$ cat src/rtl/subleq_pkg.sv
// Shared types and constants for the SUBLEQ control slice.
package subleq_pkg;

    localparam int DEF_WIDTH = 8;
    localparam logic [DEF_WIDTH-1:0] DEF_HALT_ADDR = '1;

    // Memory access direction as driven on mem_we.
    localparam logic ACC_RD = 1'b0;
    localparam logic ACC_WR = 1'b1;

    typedef enum logic [2:0] {
        FETCH_A = 3'd0,
        FETCH_B = 3'd1,
        FETCH_C = 3'd2,
        READ_A  = 3'd3,
        READ_B  = 3'd4,
        WRITE   = 3'd5,
        HALT    = 3'd6
    } state_e;

endpackage

$ cat src/rtl/subleq_alu.sv
// SUBLEQ arithmetic: result = opb - opa (wrapping) and the <=0 branch flag.
import subleq_pkg::*;

module subleq_alu #(
    parameter int WIDTH = DEF_WIDTH
) (
    input  logic [WIDTH-1:0] opa_i,
    input  logic [WIDTH-1:0] opb_i,
    output logic [WIDTH-1:0] result_o,
    output logic             leq_o
);

    // Wrapped difference; sign bit of the wrapped result decides, no overflow fix-up.
    always_comb begin
        result_o = opb_i - opa_i;
        leq_o    = (result_o == '0) | result_o[WIDTH-1];
    end

endmodule

$ cat src/rtl/subleq_ctrl.sv
// SUBLEQ instruction sequencer driving one shared req/ack memory port.
import subleq_pkg::*;

module subleq_ctrl #(
    parameter int               WIDTH     = DEF_WIDTH,
    parameter logic [WIDTH-1:0] RESET_PC  = '0,
    parameter logic [WIDTH-1:0] HALT_ADDR = {WIDTH{1'b1}}
) (
    input  logic             CLK,
    input  logic             RST,
    input  logic             start,
    output logic             mem_req,
    output logic             mem_we,
    output logic [WIDTH-1:0] mem_addr,
    output logic [WIDTH-1:0] mem_wdata,
    input  logic [WIDTH-1:0] mem_rdata,
    input  logic             mem_ack,
    output logic [WIDTH-1:0] pc,
    output logic             halted,
    output logic             instr_done
);

    state_e           state_q;
    logic [WIDTH-1:0] pc_q, a_q, b_q, c_q, opa_q, opb_q;
    logic             req_q, we_q, halted_q, done_q;
    logic [WIDTH-1:0] addr_q, wdata_q;

    logic [WIDTH-1:0] alu_opb, alu_res;
    logic             alu_leq;
    logic [WIDTH-1:0] start_addr_d, next_pc_d;
    logic             halt_d;

    // During READ_B the ALU sees the incoming mem[B] so the write data is ready
    // on the cycle after the ack; everywhere else it uses the latched operand.
    subleq_alu #(.WIDTH(WIDTH)) u_alu (
        .opa_i    (opa_q),
        .opb_i    (alu_opb),
        .result_o (alu_res),
        .leq_o    (alu_leq)
    );

    // Operand mux, address of the current state's access, and branch decision.
    always_comb begin
        alu_opb   = (state_q == READ_B) ? mem_rdata : opb_q;
        next_pc_d = alu_leq ? c_q : pc_q + WIDTH'(3);
        halt_d    = alu_leq && (c_q == HALT_ADDR);
        case (state_q)
            FETCH_A: start_addr_d = pc_q;
            FETCH_B: start_addr_d = pc_q + WIDTH'(1);
            FETCH_C: start_addr_d = pc_q + WIDTH'(2);
            READ_A:  start_addr_d = a_q;
            default: start_addr_d = b_q;
        endcase
    end

    // Main FSM: on each acked access latch the data and present the next access
    // in the same step, giving back-to-back accesses on a zero-wait memory.
    always_ff @(posedge CLK or posedge RST) begin
        if (RST) begin
            state_q  <= FETCH_A;
            pc_q     <= RESET_PC;
            a_q      <= '0;
            b_q      <= '0;
            c_q      <= '0;
            opa_q    <= '0;
            opb_q    <= '0;
            req_q    <= 1'b0;
            we_q     <= ACC_RD;
            addr_q   <= '0;
            wdata_q  <= '0;
            halted_q <= 1'b0;
            done_q   <= 1'b0;
        end else begin
            done_q <= 1'b0;
            if (state_q == HALT) begin
                req_q <= 1'b0;
                we_q  <= ACC_RD;
                if (start) begin
                    state_q  <= FETCH_A;
                    pc_q     <= RESET_PC;
                    halted_q <= 1'b0;
                end
            end else if (!req_q) begin
                // Entering a state with no access outstanding (after reset/start).
                req_q   <= 1'b1;
                addr_q  <= start_addr_d;
                we_q    <= (state_q == WRITE) ? ACC_WR : ACC_RD;
                wdata_q <= alu_res;
            end else if (mem_ack) begin
                case (state_q)
                    FETCH_A: begin
                        a_q     <= mem_rdata;
                        state_q <= FETCH_B;
                        addr_q  <= pc_q + WIDTH'(1);
                    end
                    FETCH_B: begin
                        b_q     <= mem_rdata;
                        state_q <= FETCH_C;
                        addr_q  <= pc_q + WIDTH'(2);
                    end
                    FETCH_C: begin
                        c_q     <= mem_rdata;
                        state_q <= READ_A;
                        addr_q  <= a_q;
                    end
                    READ_A: begin
                        opa_q   <= mem_rdata;
                        state_q <= READ_B;
                        addr_q  <= b_q;
                    end
                    READ_B: begin
                        opb_q   <= mem_rdata;
                        state_q <= WRITE;
                        addr_q  <= b_q;
                        we_q    <= ACC_WR;
                        wdata_q <= alu_res;
                    end
                    default: begin
                        // WRITE acked: instruction retires here.
                        done_q <= 1'b1;
                        we_q   <= ACC_RD;
                        if (halt_d) begin
                            state_q  <= HALT;
                            pc_q     <= HALT_ADDR;
                            halted_q <= 1'b1;
                            req_q    <= 1'b0;
                        end else begin
                            state_q <= FETCH_A;
                            pc_q    <= next_pc_d;
                            addr_q  <= next_pc_d;
                        end
                    end
                endcase
            end
        end
    end

    assign mem_req    = req_q;
    assign mem_we     = we_q;
    assign mem_addr   = addr_q;
    assign mem_wdata  = wdata_q;
    assign pc         = pc_q;
    assign halted     = halted_q;
    assign instr_done = done_q;

endmodule
$ cat config.mk
export PLATFORM = ihp-sg13g2
export DESIGN_NAME = subleq_ctrl
export DESIGN_NICKNAME = d
export VERILOG_FILES = /design/src/rtl/subleq_pkg.sv /design/src/rtl/subleq_alu.sv /design/src/rtl/subleq_ctrl.sv
export SDC_FILE = /design/constraint.sdc
export NUM_CORES = 1
export LEC_CHECK = 0
export BUFFER_PORTS_ARGS = -buffer_cell sg13g2_buf_2
export CAP_MARGIN = 20
export CORE_MARGIN = 20
export CORE_UTILIZATION = 43
export DETAILED_ROUTE_END_ITERATION = 10
export GPL_TIMING_DRIVEN = 0
export HOLD_SLACK_MARGIN = 0.12
export PLACE_DENSITY_LB_ADDON = 0.1
export SLEW_MARGIN = 20
export SYNTH_ARGS = -nofsm -noshare
export SYNTH_HDL_FRONTEND = slang
export SYNTH_HIERARCHICAL = 1
export SYNTH_SLANG_ARGS = --single-unit
$ cat constraint.sdc
create_clock -name CLK -period 3.2 [get_ports CLK]
set_clock_uncertainty 0.1 [all_clocks]
set_input_delay 0.16 -clock CLK [delete_from_list [all_inputs] [get_ports CLK]]
set_output_delay 0.16 -clock CLK [all_outputs]
set_load 0.02 [all_outputs]
==> results of run 1 <==
[metal layers]
layer,up-vias,global-route usage (%)
Metal3,123,13.35
Metal5,-,0
Metal1,2034,-
Metal2,1890,19.29
Metal4,2,0.1275
[sequential cells by signal, indices dropped and copies added, names as in the netlist, 8 cells and up]
signal     cells
mem_addr       8
c_q            8
a_q            8
pc             8
b_q            8
opb_q          8
mem_wdata      8
opa_q          8
[worst max-delay path, stage by stage, from the launching register on]
cell and delay [ns]:
dfrbpq_1 0.18, buf_8 0.07, buf_4 0.10, buf_2 0.09
buf_4 0.12, nand2_2 0.06, buf_8 0.10, mux2_1 0.16
nand2b_2 0.11, a221oi_1 0.08, buf_2 0.11, nor4_2 0.18
a221oi_1 0.09, a221oi_1 0.17, nor3_2 0.08, nor3_2 0.11
buf_8 0.11, nand2_2 0.07, or4_2 0.27, a21oi_2 0.08
or2_2 0.12, buf_8 0.08, buf_4 0.11, mux2_1 0.16
[cells in the final DEF (no fill, tap or decap), types with 2 or more instances in the layout]
master         count
nor4_2             4
and2_1             9
buf_16            18
nand2b_1          12
buf_8             12
dlygate4sd3_1     10
and3_1             2
a21oi_1           23
nand2_2            2
o21ai_1           31
nor2_2             3
nor2b_2            3
or2_1              4
nor2b_1            9
dfrbpq_1          71
buf_2             59
mux2_2             2
or3_1              2
nand4_1            8
or4_1              2
nand2b_2           3
xor2_1             6
a21o_1             5
xnor2_1           26
nor3_1             3
nor3_2             4
nor4_1             4
buf_1             50
nand2_1           36
a221oi_1          21
mux2_1            63
nand3b_1           4
or2_2              2
nand3_1           20
a22oi_1           11
inv_1             33
buf_4             11
nor2_1            26
[synthesized netlist by cell type, types with 3 or more instances]
library cell / number
a21o_1: 5
a21oi_1: 23
a221oi_1: 21
a22oi_1: 11
and2_1: 9
buf_1: 4
buf_2: 18
buf_4: 9
buf_8: 8
dfrbpq_1: 71
inv_1: 24
mux2_1: 65
nand2_1: 37
nand2b_1: 12
nand2b_2: 3
nand3_1: 20
nand3b_1: 4
nand4_1: 8
nor2_1: 27
nor2b_1: 10
nor3_1: 4
nor3_2: 3
nor4_1: 6
o21ai_1: 31
or2_1: 4
xnor2_1: 26
xor2_1: 6
[through the flow]
| step | util (%) | setup TNS [ns] | setup WS (ns) |
|---|---|---|---|
| after floorplan | - | 0 | 0.6062 |
| after global placement | 46.21 | 0 | 0.1581 |
| after detailed placement | 47.62 | -1.708 | -0.2637 |
| after CTS | 52.93 | 0 | 0.04014 |
| after global routing | 53.90 | -0.02040 | -0.01097 |
| final | 53.90 | 0 | 0.1510 |
[path summary, 6_finish.rpt]
| check | slack, ns | to | depth (start not counted) |
|---|---|---|---|
| worst max-delay path | 0.15 | mem_addr[1] | 23 |
| worst min-delay path | 0.17 | pc[5] | 3 |
| worst max register to register | 0.15 | mem_addr[1] | 23 |
| worst min register to register | 0.18 | halted | 2 |
| max in group asynchronous | 2.01 | b_q[4] | 6 |
| min in group CLK | 0.18 | halted | 2 |
[kinds of logic after synthesis]
logic type	Yosys count	share of synthesized area [%]
compound gates	93	11.99
xor+xnor	32	5.531
buf+inv	66	8.814
flops	71	41.41
mux	65	14.04
simple gates	164	18.21
[report_power, final]
group	internal, mW	switching [mW]	total, mW
combinational	1.20	1.31	2.50
clock	0.756	0.316	1.07
sequential	1.78	0.208	1.99
total	3.74	1.83	5.57
[final cells by class]
class	instances	area, um2
fill	1099	8733
multi-input combinational	354	4224
sequential	71	3478
timing repair buffer	102	943.5
clock buffer	17	749.3
buffer	41	627.8
inverter	25	137.9
clock inverter	9	48.99
[timing repair]
action / in CTS / in global routing
hold buffers: 10 / 0
setup endpoints to repair: 8 / 8
hold endpoints to repair: 39 / 0
gates cloned: 0 / 0
setup buffers: 2 / 14
pin swaps: 2 / 6
resized for setup: 7 / 15
==> impl_metrics.json, run 1 <==
{
  "max-slew-margin-rel_pct": 87.35,
  "grt_antenna_before_repair": 0,
  "drtAntennaViolNets": 0,
  "ys_seq_elements": 71,
  "worstPathMaxFanout": 8,
  "gp_congestion": 0.5019,
  "ys.flop_type": "dfrbpq_1",
  "wl_per_cell_um": 30.34,
  "coreArea_mm2": 0.01894,
  "synth_fp_nets": 503,
  "dr.pass1.iters": 4,
  "nNetsFinal": 624,
  "crit_required_ns": 3.27,
  "routed-wl-metal3_mm": 8.736,
  "cts_sinks": 71,
  "clk_latency_ns": 0.30,
  "vias_per_cell": 6.541,
  "tightest_slew_ns": 0.3173,
  "start_kind": "register",
  "yosys.cell_types.count": 41,
  "drt_wl_total_mm": 18.78,
  "cts_tree": "done",
  "ir_drop_v": 0.004891,
  "grt.overflow.total": 0,
  "cap_violations": 0,
  "grt_pass1_vias": 4212,
  "top_layer": "Metal5",
  "setup_viol": 0,
  "yosysTopAreaCellShare_pct": 41.41,
  "total_power_mw": 5.567,
  "final_area_mm2": 0.01021,
  "initial_utilization_pct": 44.34,
  "crit_start": "state_q[2]",
  "worstPathArrival_ns": 3.12,
  "io_buffers": 39,
  "n_tap_cell": 0,
  "netlist_area_mm2": 0.008399,
  "htree_levels": 4,
  "final_hold_viol_count": 0,
  "rr_startpoint": "state_q[2]",
  "syn_inst": 491,
  "yosysTopAreaCell": "dfrbpq_1",
  "place_area_mm2": 0.009021,
  "avgSynthCellArea_um2": 17.11,
  "stdcell_count": 619,
  "num_antenna_cells": 0,
  "p_per_area_mw_per_mm2": 545.3,
  "synth_warnings": 4,
  "num_vias": 4049,
  "finalCriticalPeriod_ns": 3.049,
  "cts_max_path_buffers": 2,
  "grt_pass1_wl_mm": 28.71,
  "whs_ns": 0.1704,
  "dieArea_mm2": 0.03231,
  "clkTransAtPathRegs_ns": 0.03,
  "root_buffer": "buf_8",
  "track_usage_pct": 8.030,
  "endpoint_kind": "register",
  "drv_fanout": 1,
  "power.leakage_nw": 613.0,
  "die_x_um": 179.8,
  "ios": 40,
  "final_max_slew_viol_count": 0,
  "die_y_um": 179.8,
  "wl_metal2_mm": 9.173,
  "drt_first_iter_violations": 242,
  "post-route-drc-count": 0,
  "synth_seq_area_share_pct": 41.41,
  "wl_metal4_um": 867,
  "fp-row-count": 36,
  "violations": "max-fanout violations",
  "worstSetupPathType": "reg2reg",
  "hp-class": "in2async",
  "synthTopCellsByArea": "dfrbpq_1, mux2_1, xnor2_1",
  "dp_hpwl_mm": 14.61,
  "area_delta_synth_final_pct": 21.56,
  "grt_max_degree": 17,
  "period_share_pct": 95.28,
  "place_inst": 567,
  "max_freq_ghz": 0.3280,
  "numCtsBuffers": 17,
  "drive_gt1_share_pct": 20.52,
  "status": "finished with violations"
}
Note: power is estimated with default switching activity, not from simulation.
==> run 2, diff against run 1 <==
--- a/config.mk
+++ b/config.mk
@@ -8,12 +8,11 @@
 export BUFFER_PORTS_ARGS = -buffer_cell sg13g2_buf_2
 export CAP_MARGIN = 20
 export CORE_MARGIN = 20
-export CORE_UTILIZATION = 43
+export CORE_UTILIZATION = 33
 export DETAILED_ROUTE_END_ITERATION = 10
 export GPL_TIMING_DRIVEN = 0
 export HOLD_SLACK_MARGIN = 0.12
 export PLACE_DENSITY_LB_ADDON = 0.1
-export SLEW_MARGIN = 20
 export SYNTH_ARGS = -nofsm -noshare
 export SYNTH_HDL_FRONTEND = slang
 export SYNTH_HIERARCHICAL = 1
==> impl_metrics.json, run 2 (synthesis gave the netlist of run 1 again) <==
{
  "status": "finished with violations",
  "violations": "max-fanout violations",
  "cts_sinks": 71,
  "max-slew-margin-rel_pct": 86.24,
  "num_antenna_cells": 0,
  "root_buffer": "buf_8",
  "routed-wl-metal3_mm": 8.760,
  "die_y_um": 199.5,
  "grt_antenna_before_repair": 0,
  "io_buffers": 39,
  "die_x_um": 199.5,
  "numCtsBuffers": 17,
  "track_usage_pct": 6.845,
  "wl_metal2_mm": 9.904,
  "final_max_slew_viol_count": 0,
  "grt_max_degree": 17,
  "num_vias": 4096,
  "worstPathMaxFanout": 8,
  "setup_viol": 0,
  "cts_tree": "done",
  "nNetsFinal": 623,
  "clk_latency_ns": 0.30,
  "ir_drop_v": 0.009459,
  "dieArea_mm2": 0.03981,
  "finalCriticalPeriod_ns": 2.950,
  "wl_per_cell_um": 32.26,
  "grt_pass1_vias": 4263,
  "place_inst": 567,
  "clkTransAtPathRegs_ns": 0.03,
  "worstPathArrival_ns": 3.03,
  "endpoint_kind": "register",
  "crit_required_ns": 3.28,
  "drive_gt1_share_pct": 20.39,
  "coreArea_mm2": 0.02470,
  "wl_metal4_mm": 1.219,
  "rsz0062_at_grt": "no",
  "hp-class": "in2async",
  "initial_utilization_pct": 34.01,
  "final_util_pct": 41.20,
  "drt_wl_total_mm": 19.93,
  "worstSetupPathType": "reg2reg",
  "whs_ns": 0.1574,
  "area_delta_synth_final_pct": 21.15,
  "max_freq_ghz": 0.3390,
  "fin_setup_tns_ns": 0,
  "fp-row-count": 41,
  "dp_hpwl_mm": 15.43,
  "total_power_mw": 5.586,
  "dr.pass1.iters": 4,
  "layout_common_cells": "dfrbpq_1, mux2_1, buf_2",
  "p_per_area_mw_per_mm2": 549.0,
  "tightest_slew_ns": 0.3451,
  "post-route-drc-count": 0,
  "gp_congestion": 0.4843,
  "drt_first_iter_violations": 197,
  "htree_levels": 4,
  "drtAntennaViolNets": 0,
  "start_kind": "register",
  "period_share_pct": 92.18,
  "n_tap_cell": 0,
  "stdcell_count": 618,
  "cap_violations": 0,
  "layout_commonest_cell": "dfrbpq_1",
  "drv_fanout": 1,
  "ios": 40,
  "final_hold_viol_count": 0,
  "vias_per_cell": 6.628,
  "grt_pass1_wl_mm": 29.94,
  "cts_max_path_buffers": 2,
  "power.leakage_nw": 974.4,
  "grt.overflow.total": 0
}
[run 2: cell types whose count changed in the layout (fill, tap and decap cells not counted)]
cell | previous run | this run
nor4_1 | 4 | 5
buf_1 | 50 | 49
buf_4 | 11 | 9
nor3_2 | 4 | 3
buf_2 | 59 | 61
dfrbpq_1 | 71 | 70
dfrbpq_2 | 0 | 1
nor3_1 | 3 | 4
nor4_2 | 4 | 3
[run 2: what timing repair did]
item	in CTS	in global routing
resized for setup	9	9
hold endpoints to repair	39	0
pin swaps	4	6
hold buffers	10	0
endpoints found under the setup margin	8	8
setup buffers	6	9
[run 2: power breakdown]
group / internal [mW] / switching, mW
Sequential: 1.79 / 0.204
Clock: 0.756 / 0.322
Combinational: 1.19 / 1.32
[run 2: path summary, 6_finish.rpt]
check	startpoint	to	slack (ns)	cells past startpoint
worst max-delay path	state_q[0]	mem_addr[2]	0.25	23
worst min-delay path	RST	b_q[4]	0.16	3
worst max register to register	state_q[0]	mem_addr[2]	0.25	23
worst min register to register	mem_addr[4]	mem_addr[4]	0.18	2
max in group asynchronous	RST	a_q[7]	2.29	5
min in group CLK	mem_addr[4]	mem_addr[4]	0.18	2
[run 2: through the flow]
stage	cell area [um2]	setup slack, ns
final	10180	0.2503
after global routing	10180	0.004748
after CTS	10070	0.01091
after detailed placement	9021	-0.3240
after global placement	8753	0.06163
after floorplan	8399	0.6062
[run 2: cell type report]
class,count,area (um2)
fill,1550,14520
timing repair buffer,101,925.3
multi-input combinational,354,4206
clock buffer,17,749.3
inverter,25,137.9
buffer,41,627.8
clock inverter,9,48.99
sequential,71,3480
[run 2: per-layer routing]
metal   GRT usage (%)  part of all wire (%)  up-vias
Metal5              0                  0.24        -
Metal2          16.28                    50     1904
Metal3          11.15                    44      164
Metal4         0.5614                   6.1        4
Metal1              -                     -     2024
[run 2: critical path: stages (launching register included)]
cell and delay (ns):
dfrbpq_2 0.19, buf_16 0.08, nor2_1 0.06, buf_2 0.10, buf_8 0.08, nand2_2 0.07
buf_8 0.11, mux2_1 0.14, buf_1 0.08, xor2_1 0.13, nor4_1 0.24, o21ai_1 0.14
nand3b_1 0.09, a221oi_1 0.09, nor3_2 0.14, buf_8 0.11, nand2_2 0.05, or4_2 0.25
a21oi_2 0.09, or2_2 0.11, buf_8 0.07, buf_4 0.11, a221oi_1 0.06, a21o_1 0.13
==> run 3, diff against run 2 <==
--- a/config.mk
+++ b/config.mk
@@ -12,6 +12,7 @@
 export DETAILED_ROUTE_END_ITERATION = 10
 export GPL_TIMING_DRIVEN = 0
 export HOLD_SLACK_MARGIN = 0.12
+export MAX_ROUTING_LAYER = Metal4
 export PLACE_DENSITY_LB_ADDON = 0.1
 export SYNTH_ARGS = -nofsm -noshare
 export SYNTH_HDL_FRONTEND = slang
==> impl_metrics.json, run 3 (synthesis gave the netlist of run 1 again) <==
{
  "cts_tree": "done",
  "timing.critical_path.slowest_stage_cell": "nor4_1",
  "max-slew-margin-rel_pct": 86.37,
  "fin_ws_ns": 0.2283,
  "wl_per_cell_um": 32.33,
  "drtAntennaViolNets": 0,
  "dr.pass1.iters": 4,
  "place_ws_ns": -0.3240,
  "initial_utilization_pct": 34.01,
  "ios": 40,
  "worstSetupPathType": "reg2reg",
  "crit_family": "simple AND/OR/NAND/NOR gates",
  "rsz0062_at_grt": "no",
  "tightest_slew_ns": 0.3418,
  "drv_fanout": 1,
  "max_freq_ghz": 0.3365,
  "dp_hpwl_mm": 15.43,
  "root_buffer": "buf_8",
  "die_x_um": 199.5,
  "worstPathMaxFanout": 8,
  "power.leakage_nw": 974.9,
  "grt.overflow.total": 0,
  "grt_max_degree": 17,
  "final_area_mm2": 0.01016,
  "drt_wl_total_mm": 19.95,
  "grt_pass1_vias": 4276,
  "die_y_um": 199.5,
  "violations": "max-fanout violations",
  "worstPathCellList": "buf_16 -> nor2_1 -> buf_2 -> buf_8 -> nand2_2 -> buf_8 -> mux2_1 -> buf_1 -> xor2_1 -> nor4_1 -> o21ai_1 -> nand3b_1 -> a221oi_1 -> nor3_2 -> buf_8 -> nand2_2 -> or4_2 -> a21oi_2 -> or2_2 -> buf_8 -> buf_4 -> a221oi_1 -> a21o_1",
  "final_max_slew_viol_count": 0,
  "area_delta_synth_final_pct": 21.02,
  "dieArea_mm2": 0.03981,
  "num_antenna_cells": 0,
  "grt_antenna_before_repair": 0,
  "place_area_mm2": 0.009021,
  "ir_drop_v": 0.009426,
  "crit_required_ns": 3.28,
  "n_tap_cell": 0,
  "gp_congestion": 0.5995,
  "final_hold_viol_count": 0,
  "fin_setup_tns_ns": 0,
  "io_buffers": 39,
  "finalCriticalPeriod_ns": 2.972,
  "whs_ns": 0.1637,
  "clk_latency_ns": 0.30,
  "vias_per_cell": 6.694,
  "slowest_delay_ns": 0.26,
  "clkTransAtPathRegs_ns": 0.03,
  "status": "finished with violations",
  "endpoint_kind": "register",
  "cts_max_path_buffers": 2,
  "crit_buf_inv": 8,
  "start_kind": "register",
  "drt_first_iter_violations": 205,
  "period_share_pct": 92.87,
  "setup_viol": 0,
  "total_power_mw": 5.585,
  "nNetsFinal": 622,
  "ff2ff_setup_slack_ns": 0.23,
  "layout_commonest_cell": "dfrbpq_1",
  "path_common_cell": "buf_8",
  "drive_gt1_share_pct": 20.10,
  "cts_sinks": 71,
  "fp-row-count": 41,
  "htree_levels": 4,
  "layout_common_cells": "dfrbpq_1, mux2_1, buf_2",
  "worstPathArrival_ns": 3.05,
  "coreArea_mm2": 0.02470,
  "cap_violations": 0,
  "p_per_area_mw_per_mm2": 549.5,
  "post-route-drc-count": 0,
  "numCtsBuffers": 17,
  "hp-class": "in2async",
  "num_vias": 4130,
  "grt_pass1_wl_mm": 30.06,
  "track_usage_pct": 9.498
}
[run 3: worst paths after layout]
check | startpoint | endpoint | cells after the start
min in group CLK | mem_addr[3] | mem_addr[3] | 2
max in group asynchronous | RST | a_q[7] | 5
hold / removal | RST | opb_q[5] | 3
setup / recovery | state_q[0] | mem_addr[2] | 23
setup reg to reg | state_q[0] | mem_addr[2] | 23
hold reg to reg | mem_addr[3] | mem_addr[3] | 2
[run 3: final cells by class]
cell class	instances	area, um2
inverter	25	137.9
fill	1551	14530
clock buffer	17	749.3
buffer	41	626.0
timing repair buffer	100	918.1
sequential	71	3478
multi-input combinational	354	4206
clock inverter	9	48.99
[run 3: what timing repair did]
item                                    CTS  global route
endpoints found under the hold margin    39             0
endpoints found under the setup margin    8             8
cloned                                    0             0
gates resized for setup                   9             7
setup buffers                             6             8
hold buffers                             10             0
pin swaps                                 4             5
[run 3: metrics by stage]
stage | utilization (%) | instances
6_report | 41.15 | 617
2_1_floorplan | - | 491
4_1_cts | 40.79 | 609
3_5_place_dp | 36.53 | 567
3_3_place_gp | 35.44 | 530
5_1_grt | 41.15 | 617
[run 3: metal layers]
metal,routed length [um],GRT usage [%],vias up
Metal3,8828,11.15,169
Metal2,9891,16.20,1934
Metal5,0,-,-
Metal1,-,-,2027
Metal4,1225,0.6736,0
[run 3: power breakdown]
group	total, mW	switching, mW	internal (mW)
logic	2.51	1.32	1.19
registers	1.99	0.206	1.78
clock network	1.08	0.326	0.756
[run 3: worst min-delay path, cell delays in order]
cell,delay [ns]
buf_2,0.06
inv_1,0.06
buf_1,0.15
